Note: the PDK is modified. The flow below ran on IHP SG13G2 with a modified .lib file, in which the cells' delays, pin capacitances and power were randomly rescaled. The results are therefore not those of the original IHP SG13G2. The other PDK files (.lef, .gds, wire RC) are unchanged.

## config.mk

```make
export PLATFORM = ihp-sg13g2
export DESIGN_NAME = cordic_engine
export DESIGN_NICKNAME = d
export VERILOG_FILES = /design/src/rtl/cordic_engine.sv
export SDC_FILE = /design/constraint.sdc
export NUM_CORES = 2
export LEC_CHECK = 0
export BUFFER_PORTS_ARGS = -buffer_cell sg13g2_buf_2
export CAP_MARGIN = 20
export CORE_MARGIN = 25
export CORE_UTILIZATION = 55
export DETAILED_ROUTE_END_ITERATION = 10
export LIB_FILES = /design/modified/sg13g2_stdcell_typ_1p20V_25C.lib
export PLACE_DENSITY = 0.8
export RECOVER_POWER = 50
export SYNTH_ARGS = -nofsm -noshare
export SYNTH_HDL_FRONTEND = slang
export SYNTH_SLANG_ARGS = --single-unit
```

## constraint.sdc

```tcl
create_clock -name clock -period 16 [get_ports clock]
set_input_delay 3.2 -clock clock [delete_from_list [all_inputs] [get_ports clock]]
set_output_delay 3.2 -clock clock [all_outputs]
set_load 0.02 [all_outputs]
```

## src/rtl/cordic_engine.sv

```systemverilog
// Pipelined CORDIC core: quadrant pre-rotation, then STAGES shift-add
// iterations in rotation or vectoring mode, stall-all backpressure.
module cordic_engine #(
  parameter int WIDTH       = 16,
  parameter int ANGLE_WIDTH = 16,
  parameter int STAGES      = 14,
  parameter int GUARD       = 2,
  parameter int TAG_WIDTH   = 8
) (
  input  logic                   clock,
  input  logic                   reset,
  input  logic                   in_valid,
  output logic                   in_ready,
  input  logic                   mode_in,
  input  logic signed [WIDTH-1:0] x_in,
  input  logic signed [WIDTH-1:0] y_in,
  input  logic [ANGLE_WIDTH-1:0] angle_in,
  input  logic [TAG_WIDTH-1:0]   tag_in,
  output logic                   out_valid,
  input  logic                   out_ready,
  output logic signed [WIDTH+1:0] x_out,
  output logic signed [WIDTH+1:0] y_out,
  output logic [ANGLE_WIDTH-1:0] angle_out,
  output logic                   mode_out,
  output logic [TAG_WIDTH-1:0]   tag_out
);

  localparam int IW = WIDTH + 2 + GUARD;
  localparam int AW = ANGLE_WIDTH;
  localparam logic [AW-1:0] HALF = {1'b1, {(AW-1){1'b0}}};

  // atan(2^-i) as a 32-bit binary angle, rounded half-up to AW bits
  function automatic logic [AW-1:0] atan_lut(input int i);
    logic [32:0] a;
    logic [32:0] r;
    case (i)
      0:  a = 33'h20000000;
      1:  a = 33'h12E4051E;
      2:  a = 33'h09FB385B;
      3:  a = 33'h051111D4;
      4:  a = 33'h028B0D43;
      5:  a = 33'h0145D7E1;
      6:  a = 33'h00A2F61E;
      7:  a = 33'h00517C55;
      8:  a = 33'h0028BE53;
      9:  a = 33'h00145F2F;
      10: a = 33'h000A2F98;
      11: a = 33'h000517CC;
      12: a = 33'h00028BE6;
      13: a = 33'h000145F3;
      14: a = 33'h0000A2FA;
      15: a = 33'h0000517D;
      16: a = 33'h000028BE;
      17: a = 33'h0000145F;
      18: a = 33'h00000A30;
      19: a = 33'h00000518;
      20: a = 33'h0000028C;
      21: a = 33'h00000146;
      22: a = 33'h000000A3;
      23: a = 33'h00000051;
      24: a = 33'h00000029;
      25: a = 33'h00000014;
      26: a = 33'h0000000A;
      27: a = 33'h00000005;
      28: a = 33'h00000003;
      29: a = 33'h00000001;
      30: a = 33'h00000001;
      default: a = 33'h0;
    endcase
    r = (a + ((33'd1 << 32) >> (AW + 1))) >> (32 - AW);
    return AW'(r);
  endfunction

  logic                 v  [0:STAGES];
  logic                 m  [0:STAGES];
  logic signed [IW-1:0] xs [0:STAGES];
  logic signed [IW-1:0] ys [0:STAGES];
  logic [AW-1:0]        zs [0:STAGES];
  logic [TAG_WIDTH-1:0] ts [0:STAGES];

  logic advance;

  assign out_valid = v[STAGES];
  assign advance   = ~v[STAGES] | out_ready;
  assign in_ready  = advance;

  logic signed [IW-1:0] x_ext;
  logic signed [IW-1:0] y_ext;
  logic signed [IW-1:0] x_pre;
  logic signed [IW-1:0] y_pre;
  logic [AW-1:0]        z_pre;
  logic                 flip;

  // fold the vector into the right half-plane so iterations converge
  always_comb begin
    x_ext = {{(IW-WIDTH){x_in[WIDTH-1]}}, x_in} <<< GUARD;
    y_ext = {{(IW-WIDTH){y_in[WIDTH-1]}}, y_in} <<< GUARD;
    if (mode_in) begin
      flip = x_in[WIDTH-1];
    end else begin
      flip = angle_in[AW-1] ^ angle_in[AW-2];
    end
    x_pre = flip ? -x_ext : x_ext;
    y_pre = flip ? -y_ext : y_ext;
    if (mode_in) begin
      z_pre = flip ? HALF : '0;
    end else begin
      z_pre = flip ? angle_in + HALF : angle_in;
    end
  end

  always_ff @(posedge clock or posedge reset) begin
    if (reset) begin
      v[0]  <= 1'b0;
      m[0]  <= 1'b0;
      xs[0] <= '0;
      ys[0] <= '0;
      zs[0] <= '0;
      ts[0] <= '0;
    end else if (advance) begin
      v[0]  <= in_valid;
      m[0]  <= mode_in;
      xs[0] <= x_pre;
      ys[0] <= y_pre;
      zs[0] <= z_pre;
      ts[0] <= tag_in;
    end
  end

  for (genvar k = 1; k <= STAGES; k++) begin : g_iter
    localparam int I = k - 1;
    localparam logic [AW-1:0] ATAN = atan_lut(I);

    logic signed [IW-1:0] xsh;
    logic signed [IW-1:0] ysh;
    logic signed [IW-1:0] xn;
    logic signed [IW-1:0] yn;
    logic [AW-1:0]        zn;
    logic                 dpos;

    always_comb begin
      xsh  = xs[k-1] >>> I;
      ysh  = ys[k-1] >>> I;
      dpos = m[k-1] ? ys[k-1][IW-1] : ~zs[k-1][AW-1];
      if (dpos) begin
        xn = xs[k-1] - ysh;
        yn = ys[k-1] + xsh;
        zn = zs[k-1] - ATAN;
      end else begin
        xn = xs[k-1] + ysh;
        yn = ys[k-1] - xsh;
        zn = zs[k-1] + ATAN;
      end
    end

    always_ff @(posedge clock or posedge reset) begin
      if (reset) begin
        v[k]  <= 1'b0;
        m[k]  <= 1'b0;
        xs[k] <= '0;
        ys[k] <= '0;
        zs[k] <= '0;
        ts[k] <= '0;
      end else if (advance) begin
        v[k]  <= v[k-1];
        m[k]  <= m[k-1];
        xs[k] <= xn;
        ys[k] <= yn;
        zs[k] <= zn;
        ts[k] <= ts[k-1];
      end
    end
  end

  assign x_out     = xs[STAGES][IW-1:GUARD];
  assign y_out     = ys[STAGES][IW-1:GUARD];
  assign angle_out = zs[STAGES];
  assign mode_out  = m[STAGES];
  assign tag_out   = ts[STAGES];

  if (GUARD > 0) begin : g_guard
    logic unused_guard;
    assign unused_guard = ^{xs[STAGES][GUARD-1:0], ys[STAGES][GUARD-1:0]};
  end

endmodule

```

## ihp-sg13g2_excerpts/config.mk

```make
# Some lines of ihp-sg13g2/config.mk
# A value set with ?= is a default, which the design's own settings replace.
export DONT_USE_CELLS += \
sg13g2_lgcp_1 \
sg13g2_sighold \
sg13g2_slgcp_1 \
sg13g2_dfrbp_2
export IO_PLACER_V ?= Metal2
export IO_PLACER_H ?= Metal3
export MIN_ROUTING_LAYER    ?= Metal2
export MAX_ROUTING_LAYER    ?= Metal5
```

## ihp-sg13g2_excerpts/tech.lef

```lef
# Some lines of ihp-sg13g2/lef/sg13g2_tech.lef
LAYER Metal1
  TYPE ROUTING ;
  DIRECTION HORIZONTAL ;
  PITCH 0.42 ;
  WIDTH 0.16 ;
END Metal1
LAYER Metal2
  TYPE ROUTING ;
  DIRECTION VERTICAL ;
  PITCH 0.48 ;
  WIDTH 0.20 ;
END Metal2
LAYER Metal3
  TYPE ROUTING ;
  DIRECTION HORIZONTAL ;
  PITCH 0.42 ;
  WIDTH 0.20 ;
END Metal3
LAYER Metal4
  TYPE ROUTING ;
  DIRECTION VERTICAL ;
  PITCH 0.48 ;
  WIDTH 0.20 ;
END Metal4
LAYER Metal5
  TYPE ROUTING ;
  DIRECTION HORIZONTAL ;
  PITCH 0.42 ;
  WIDTH 0.20 ;
END Metal5
# Some lines of ihp-sg13g2/lef/sg13g2_stdcell.lef
SITE CoreSite
  CLASS CORE ;
  SIZE 0.48 BY 3.78 ;
END CoreSite
```

## ihp-sg13g2_excerpts/setRC.tcl

```tcl
# Some lines of ihp-sg13g2/setRC.tcl
# kohm/um and pF/um, for estimates until the routed wires are extracted.
set_layer_rc -layer Metal2 -resistance 2.53519E-03 -capacitance 1.69121E-04
set_layer_rc -layer Metal3 -resistance 1.54329E-03 -capacitance 1.82832E-04
set_layer_rc -layer Metal4 -resistance 6.31424E-04 -capacitance 1.66454E-04
set_layer_rc -layer Metal5 -resistance 6.84051E-04 -capacitance 8.57431E-05
set_wire_rc -signal -resistance 2.07259E-03 -capacitance 1.73072E-04
set_wire_rc -clock -resistance 2.48603E-03 -capacitance 1.44812E-04
```

## ihp-sg13g2_excerpts/modified/cells.lib

```liberty
/* modified .lib: these are not the original PDK's values */
/* Excerpt of the modified library that the flow read. It holds, for a selection of cell families,
   the type with the most total area after synthesis. It also covers part of the worst setup path
   after layout. Some of that path's arcs have their delay table, with only the index points near
   the path's slews and loads. The other tables are samples, cut to their first index points.
   Everything else is left out. */
/* /design/modified/sg13g2_stdcell_typ_1p20V_25C.lib (modified) */
library (sg13g2_stdcell_typ_1p20V_25C) {
  delay_model : table_lookup;
  capacitive_load_unit (1,pf);
  leakage_power_unit : "1pW";
  time_unit : "1ns";
  voltage_unit : "1V";
  nom_voltage : 1.2;
  power_lut_template (POWER_7x7ds1) {
    variable_1 : input_transition_time;
    variable_2 : total_output_net_capacitance;
  }
  lu_table_template (TIMING_DELAY_7x7ds1) {
    variable_1 : input_net_transition;
    variable_2 : total_output_net_capacitance;
  }
  power_lut_template (passive_POWER_7x1ds1) {
    variable_1 : input_transition_time;
  }
  cell (sg13g2_a21oi_1) {
    area : 9.072;
    cell_leakage_power : 66.3967;
    pin (Y) {
      direction : "output";
      function : "!((A1*A2)+B1)";
      timing () {
        related_pin : "A1";
        timing_sense : negative_unate;
        timing_type : combinational;
        cell_rise (TIMING_DELAY_7x7ds1) {
          index_1 ("0.0186, 0.0966, 0.174");
          index_2 ("0.001, 0.0234, 0.039");
          values ( \
            "0.0272079, 0.103648, 0.155867", \
            "0.0421357, 0.122474, 0.174939", \
            "0.0503072, 0.138302, 0.191435" \
          );
        }
      }
    }
    pin (A1) {
      direction : "input";
      capacitance : 0.00262211;
    }
    pin (A2) {
      direction : "input";
      capacitance : 0.00265306;
    }
    pin (B1) {
      direction : "input";
      capacitance : 0.00250411;
    }
  }
  cell (sg13g2_and2_1) {
    area : 9.072;
    cell_leakage_power : 57.7962;
    pin (X) {
      direction : "output";
      function : "(A*B)";
      timing () {
        related_pin : "A";
        timing_sense : positive_unate;
        timing_type : combinational;
        cell_rise (TIMING_DELAY_7x7ds1) {
          index_1 ("0.0186, 0.0966");
          index_2 ("0.001, 0.0234, 0.039");
          values ( \
            "0.0411044, 0.0837508, 0.110847", \
            "0.0610621, 0.104312, 0.131361" \
          );
        }
      }
    }
    pin (A) {
      direction : "input";
      capacitance : 0.00205947;
    }
    pin (B) {
      direction : "input";
      capacitance : 0.00205426;
    }
  }
  cell (sg13g2_buf_1) {
    area : 7.2576;
    cell_leakage_power : 92.6663;
    pin (X) {
      direction : "output";
      function : "A";
      timing () {
        related_pin : "A";
        timing_sense : positive_unate;
        timing_type : combinational;
        cell_fall (TIMING_DELAY_7x7ds1) {
          index_1 ("0.0186, 0.0966");
          index_2 ("0.001, 0.0234, 0.039");
          values ( \
            "0.029511, 0.060419, 0.0799534", \
            "0.0478695, 0.0795962, 0.0991676" \
          );
        }
      }
    }
    pin (A) {
      direction : "input";
      capacitance : 0.00201442;
    }
  }
  cell (sg13g2_buf_2) {
    area : 9.072;
    pin (X) {
      direction : "output";
      function : "A";
      timing () {
        related_pin : "A";
        timing_sense : positive_unate;
        timing_type : combinational;
        cell_fall (TIMING_DELAY_7x7ds1) {
          index_1 ("0.0186, 0.0966");
          index_2 ("0.001, 0.0468");
          values ( \
            "0.0341867, 0.0686381", \
            "0.0545041, 0.0896834" \
          );
        }
      }
    }
    pin (A) {
      direction : "input";
      capacitance : 0.00233114;
    }
  }
  cell (sg13g2_dfrbpq_1) {
    area : 48.9888;
    cell_leakage_power : 301.204;
    pin (Q) {
      direction : "output";
      function : "IQ";
      timing () {
        related_pin : "CLK";
        timing_sense : non_unate;
        timing_type : rising_edge;
        cell_rise (TIMING_DELAY_7x7ds1) {
          index_1 ("0.0186, 0.0966, 0.174");
          index_2 ("0.001, 0.0234");
          values ( \
            "0.0859716, 0.121856", \
            "0.106636, 0.142836", \
            "0.120754, 0.156888" \
          );
        }
      }
    }
    pin (CLK) {
      direction : "input";
      capacitance : 0.00185569;
      internal_power () {
        rise_power (passive_POWER_7x1ds1) {
          index_1 ("0.0186, 0.0966");
          values ( \
            "0.00905838, 0.00874161" \
          );
        }
      }
    }
    pin (D) {
      direction : "input";
      capacitance : 0.000951145;
    }
    pin (RESET_B) {
      direction : "input";
      capacitance : 0.00340806;
    }
    ff (IQ,IQN) {
      clear : "RESET_B'";
      clocked_on : "CLK";
      next_state : "D";
    }
  }
  cell (sg13g2_inv_1) {
    area : 5.4432;
    cell_leakage_power : 26.4613;
    pin (Y) {
      direction : "output";
      function : "!(A)";
      timing () {
        related_pin : "A";
        timing_sense : negative_unate;
        timing_type : combinational;
        cell_fall (TIMING_DELAY_7x7ds1) {
          index_1 ("0.0966, 0.174, 0.3294");
          index_2 ("0.001, 0.0234");
          values ( \
            "0.0353189, 0.104886", \
            "0.0448621, 0.135187", \
            "0.0569316, 0.180528" \
          );
        }
      }
    }
    pin (A) {
      direction : "input";
      capacitance : 0.00275275;
    }
  }
  cell (sg13g2_mux2_1) {
    area : 18.144;
    cell_leakage_power : 118.243;
    pin (X) {
      direction : "output";
      function : "(!S*A0)+(S*A1)";
      timing () {
        related_pin : "A0";
        timing_sense : positive_unate;
        timing_type : combinational;
        cell_rise (TIMING_DELAY_7x7ds1) {
          index_1 ("0.0186, 0.0966, 0.174");
          index_2 ("0.001, 0.0234");
          values ( \
            "0.0707639, 0.134018", \
            "0.102573, 0.166126", \
            "0.12422, 0.188572" \
          );
        }
      }
    }
    pin (A0) {
      direction : "input";
      capacitance : 0.00244688;
    }
    pin (A1) {
      direction : "input";
      capacitance : 0.00253846;
    }
    pin (S) {
      direction : "input";
      capacitance : 0.00444427;
    }
  }
  cell (sg13g2_nand2_1) {
    area : 7.2576;
    cell_leakage_power : 60.9342;
    pin (Y) {
      direction : "output";
      function : "!(A*B)";
      timing () {
        related_pin : "A";
        timing_sense : negative_unate;
        timing_type : combinational;
        cell_rise (TIMING_DELAY_7x7ds1) {
          index_1 ("0.0186, 0.0966, 0.174");
          index_2 ("0.001, 0.0234");
          values ( \
            "0.0190831, 0.0729627", \
            "0.0367127, 0.108791", \
            "0.0455106, 0.137179" \
          );
        }
      }
    }
    pin (A) {
      direction : "input";
      capacitance : 0.00199129;
    }
    pin (B) {
      direction : "input";
      capacitance : 0.0020549;
    }
  }
  cell (sg13g2_nor2_1) {
    area : 7.2576;
    cell_leakage_power : 66.3388;
    pin (Y) {
      direction : "output";
      function : "!(A+B)";
    }
    pin (A) {
      direction : "input";
      capacitance : 0.00237173;
    }
    pin (B) {
      direction : "input";
      capacitance : 0.00227687;
    }
  }
  cell (sg13g2_nor2b_1) {
    area : 9.072;
    pin (Y) {
      direction : "output";
      function : "!(A+!B_N)";
      timing () {
        related_pin : "A";
        timing_sense : negative_unate;
        timing_type : combinational;
        cell_rise (TIMING_DELAY_7x7ds1) {
          index_1 ("0.0186, 0.0966");
          index_2 ("0.0234, 0.039, 0.0648");
          values ( \
            "0.124385, 0.191109, 0.30089", \
            "0.150486, 0.217296, 0.327493" \
          );
        }
      }
    }
    pin (A) {
      direction : "input";
      capacitance : 0.00228031;
    }
    pin (B_N) {
      direction : "input";
      capacitance : 0.00176743;
    }
  }
  cell (sg13g2_o21ai_1) {
    area : 9.072;
    cell_leakage_power : 54.4552;
    pin (Y) {
      direction : "output";
      function : "!((A1+A2)*B1)";
      timing () {
        related_pin : "A1";
        timing_sense : negative_unate;
        timing_type : combinational;
        cell_rise (TIMING_DELAY_7x7ds1) {
          index_1 ("0.0186, 0.0966");
          index_2 ("0.001, 0.0234");
          values ( \
            "0.0487943, 0.163248", \
            "0.0696043, 0.186903" \
          );
        }
      }
      internal_power () {
        related_pin : "B1";
        rise_power (POWER_7x7ds1) {
          index_1 ("0.0186, 0.0966");
          index_2 ("0.001, 0.0234");
          values ( \
            "0.00138091, 0.00179967", \
            "0.00125586, 0.00160722" \
          );
        }
      }
    }
    pin (A1) {
      direction : "input";
      capacitance : 0.00323669;
    }
    pin (A2) {
      direction : "input";
      capacitance : 0.00320698;
    }
    pin (B1) {
      direction : "input";
      capacitance : 0.00308124;
    }
  }
  cell (sg13g2_or2_1) {
    area : 9.072;
    cell_leakage_power : 75.8307;
    pin (X) {
      direction : "output";
      function : "(A+B)";
      timing () {
        related_pin : "A";
        timing_sense : positive_unate;
        timing_type : combinational;
        cell_rise (TIMING_DELAY_7x7ds1) {
          index_1 ("0.0186, 0.0966");
          index_2 ("0.001, 0.0234, 0.039");
          values ( \
            "0.038893, 0.0844153, 0.114384", \
            "0.064536, 0.110419, 0.140425" \
          );
        }
      }
    }
    pin (A) {
      direction : "input";
      capacitance : 0.00195031;
    }
    pin (B) {
      direction : "input";
      capacitance : 0.00181472;
    }
  }
  cell (sg13g2_xnor2_1) {
    area : 14.5152;
    cell_leakage_power : 101.279;
    pin (Y) {
      direction : "output";
      function : "!(A^B)";
      timing () {
        related_pin : "A";
        timing_sense : non_unate;
        timing_type : combinational;
        cell_rise (TIMING_DELAY_7x7ds1) {
          index_1 ("0.0186, 0.0966");
          index_2 ("0.001, 0.0234, 0.039");
          values ( \
            "0.0293739, 0.100664, 0.149227", \
            "0.0442464, 0.118035, 0.166795" \
          );
        }
      }
      internal_power () {
        related_pin : "B";
        rise_power (POWER_7x7ds1) {
          index_1 ("0.0186, 0.0966");
          index_2 ("0.001, 0.0234, 0.039");
          values ( \
            "0.00859103, 0.00855533, 0.00836042", \
            "0.00822687, 0.00839713, 0.00835575" \
          );
        }
      }
    }
    pin (A) {
      direction : "input";
      capacitance : 0.00382282;
    }
    pin (B) {
      direction : "input";
      capacitance : 0.00346005;
    }
  }
}
```

Results with the modified .lib:
== Use of the excerpt's cells after synthesis ==
{| class="wikitable"
|+ Cells by type
! cell !! count !! total area (um^2)
|-
| dfrbpq_1 || 972 || 47617.1
|-
| xnor2_1 || 1167 || 16939.2
|-
| o21ai_1 || 1118 || 10142.5
|-
| buf_1 || 1322 || 9594.5
|-
| a21oi_1 || 869 || 7883.6
|-
| nand2_1 || 1011 || 7337.4
|-
| nor2_1 || 957 || 6945.5
|-
| mux2_1 || 226 || 4100.5
|-
| buf_2 || 263 || 2385.9
|-
| inv_1 || 370 || 2014.0
|-
| and2_1 || 179 || 1623.9
|-
| nor2b_1 || 161 || 1460.6
|-
| or2_1 || 116 || 1052.4
|-
| types not in the excerpt (27) || 2070 || 24849.9
|-
| all cells || 10801 || 143947.1
|}

== Slew, load and delay along the final worst setup path ==
Extracted parasitics: loads include the wires, and delays are computed at the effective capacitance, not at the whole load.

* Path type: input port to output port
* Arrival at the input port: 3.2000 ns

{| class="wikitable"
|+ Arc by arc
! cell !! pins !! edge in and out !! wire delay to the input (ns) !! input slew (ns) !! load (pF) !! cell delay (ns) !! output arrival (ns)
|-
| buf_1 || A to X || fall to fall || 0.0001 || 0.0002 || 0.0058 || 0.0317 || 3.2318
|-
| nor2b_1 || A to Y || fall to rise || 0.0001 || 0.0150 || 0.0352 || 0.1733 || 3.4052
|-
| inv_1 || A to Y || rise to fall || 0.0005 || 0.2218 || 0.0142 || 0.1079 || 3.5136
|-
| buf_2 || A to X || fall to fall || 0.0000 || 0.0814 || 0.0235 || 0.0675 || 3.5811
|}

* Arrival: 3.5816 ns
* Data required time: 12.8000 ns
* Path slack: 9.2184 ns

Results with the modified .lib:
==> flow_summary.ini <==
[logic_synthesis]
synthCells = 10800
ys_ff_latch = 972
synth_nets = 10900
seq_area_frac_synth_pct = 33.1
synth_top_area_share_pct = 33.1
synth_area_leaders = dfrbpq_1, xnor2_1, o21ai_1, buf_1, a21oi_1
synth_flop_cell = dfrbpq_1
syn-cell-area_mm2 = 0.144
yosysWarnings = 1
syn_avg_cell_area_um2 = 13.3
synth_cell_types = 40
yosysTopAreaCell = dfrbpq_1

[timing]
worstMarginPinSlew_ps = 439
fin_crit_ps = 6780
setup_slack_ps = 9220
setup_violations = 0
max_slew_margin_pct = 82.5
fin_worst_skew_ps = 32.0
hold_viol = 0
timing.hold.ws_ps = 157
rsz0062_at_grt = no
fanout_violations = 1
final_max_slew_viol_count = 0
fmax_mhz = 147
setup_tns_ps = 0
fin_crit_sh_pct = 42.4

[floorplanning]
die_x_um = 562
chipHeight_um = 562
core.rowCount = 134
io_pins = 124
nWellTaps = 0
die-area_mm2 = 0.315
core_region_area_mm2 = 0.259
start_util_pct = 55.6

[worst_setup_path]
slowest_stage = nor2b_1
endpoint_kind = output port
r2r-start = g_iter[8].xsh[0]
crit_type = primary input to output port
critPathBufInv = 3
cp_slowest_stage_delay_ps = 170
crit_chain = buf_1, nor2b_1, inv_1, buf_2
rrSetupSlack_ps = 13760
critical_path.max_fanout = 8
cp.arrival_ps = 3580
cp.required_ps = 12800
crit_family = buffers and inverters
reg2regPathDepth = 16
r2r-end = g_iter[9].ysh[11]
start_kind = primary input

[route]
wire_per_inst_um = 26.6
vias = 69600
final_antenna_net_count = 0
drt_iter0_drc = 5388
viasPerCell = 6.82
drcViolationCount = 0
wl_um = 271000
drtPass1Iterations = 5

[hold_path]
hold_end = y_out[11]
hold_class = flop to flop
hold_depth = 2
hold_start = y_out[11]

[cells_and_area]
area_delta_synth_final_pct = 0.299
diodes = 0
final_nets = 10300
drive_above_1_share_pct = 3.30
fillCellCount = 13900

[cts]
h-tree-depth = 5
clockBufferDepth = 4
cts_inserted_buffers = 171
cts.sinks = 972
clockRootBuffer = buf_16
clk_pin_slew_ps = 10
cts_tree = built
post_cts_resize_count = 0
clkLatencyLatePin_ps = 230
post-cts-setup-buffers = 0
holdBufCountCts = 0

[placed_design]
place.gp.congestion = 0.499
dp_slack_ps = 9190
portBuffers = 123
dpl.hpwl_um = 211000

[global_routing]
grt_pass1_vias = 65500
grt_use_total_pct = 10.6
grt_max_degree = 17
antenna_found_initial = 0
grt_pass1_wl_um = 428000
grt_overflow_total = 0

[run]
max_cap_viol_count = 0

[outcome]
status = complete, but fails checks
violations = fanout limit
[routing by layer]
layer	vias to the layer above	global-route usage [%]	wire length [um]
Metal2	31900	27.7	143000
Metal4	36	0.491	18000
Metal5	-	0	181
Metal3	2932	15.5	110000
Metal1	34700	-	-
[registers in the layout, summed over array words and instances (netlist names)]
signal      cells
xs             89
tag_out         8
m              14
ts            112
angle_out      16
y_out          18
v              14
mode_out        1
g_iter.ysh    184
out_valid       1
zs            224
g_iter.xsh    185
x_out          18
ys             88
[how the worst max path moves through the flow]
| stage | from | end | slack (ps) | depth (start not counted) |
|---|---|---|---|---|
| 6_report | out_ready | in_ready | 9220 | 4 |
| 5_1_grt | out_ready | in_ready | 9150 | 4 |
| 4_1_cts | out_ready | in_ready | 9190 | 4 |
| 3_5_place_dp | out_ready | in_ready | 9190 | 4 |
| 3_3_place_gp | out_ready | in_ready | 9230 | 4 |
| 2_1_floorplan | reset | angle_out[0] | 3660 | 1 |
[Yosys cell counts (226+ instances only)]
cell type	number
nor3_1	249
nor2_1	957
a21oi_1	869
nand2b_1	233
nand2_1	1011
xor2_1	277
mux2_1	226
inv_1	370
dfrbpq_1	972
buf_2	263
xnor2_1	1167
o21ai_1	1118
buf_1	1322
nand3_1	232
[cell usage in the layout (no fill, tap or decap), drive strengths merged]
| cell type | synthesis | routed |
|---|---|---|
| and4 | 18 | 18 |
| nand2 | 1021 | 1021 |
| dfrbpq | 972 | 972 |
| nor3 | 273 | 273 |
| nor2b | 162 | 162 |
| or4 | 30 | 30 |
| inv | 380 | 380 |
| xor2 | 277 | 277 |
| buf | 1753 | 1153 |
| nand2b | 234 | 234 |
| a21o | 134 | 134 |
| and2 | 180 | 180 |
| and3 | 46 | 46 |
| xnor2 | 1167 | 1167 |
| nand3b | 43 | 43 |
| mux2 | 226 | 226 |
| a221oi | 149 | 149 |
| nor4 | 88 | 88 |
| or3 | 47 | 47 |
| nor2 | 968 | 968 |
| o21ai | 1118 | 1118 |
| or2 | 116 | 116 |
| a21oi | 886 | 886 |
| nand3 | 232 | 232 |
| a22oi | 195 | 195 |
| nand4 | 86 | 86 |
[kinds of logic after synthesis]
| logic type | synth area share (%) |
|---|---|
| buffers and inverters | 11.7 |
| AOI/OAI and AO/OA | 16.8 |
| muxes | 2.85 |
| DFF | 33.1 |
| and+or+nand+nor | 20.9 |
| xor gates and xnor gates | 14.6 |
[area by class of cell]
type	instances	area, um2	share of cell area, %
Multi-Input combinational cell	7696	79400	55.0
Inverter	380	2090	1.45
Sequential cell	972	47600	33.0
Timing Repair Buffer	974	7180	4.97
Clock buffer	179	8060	5.58
[per-stage QoR]
stage	area (um2)	utilization [%]	std cells
after CTS	145000	55.9	10200
final	144000	55.8	10200
after floorplan	144000	-	10800
after global placement	136000	52.7	10000
after detailed placement	136000	52.7	10000
after global routing	144000	55.8	10200
[tightest hold or removal path: stages (launching register included)]
cell	delay, ps
dfrbpq_1	90
nand2_1	30
o21ai_1	20
Power is not shown: default switching activity piles up to over one toggle a cycle in this logic, so the estimate is an artifact.
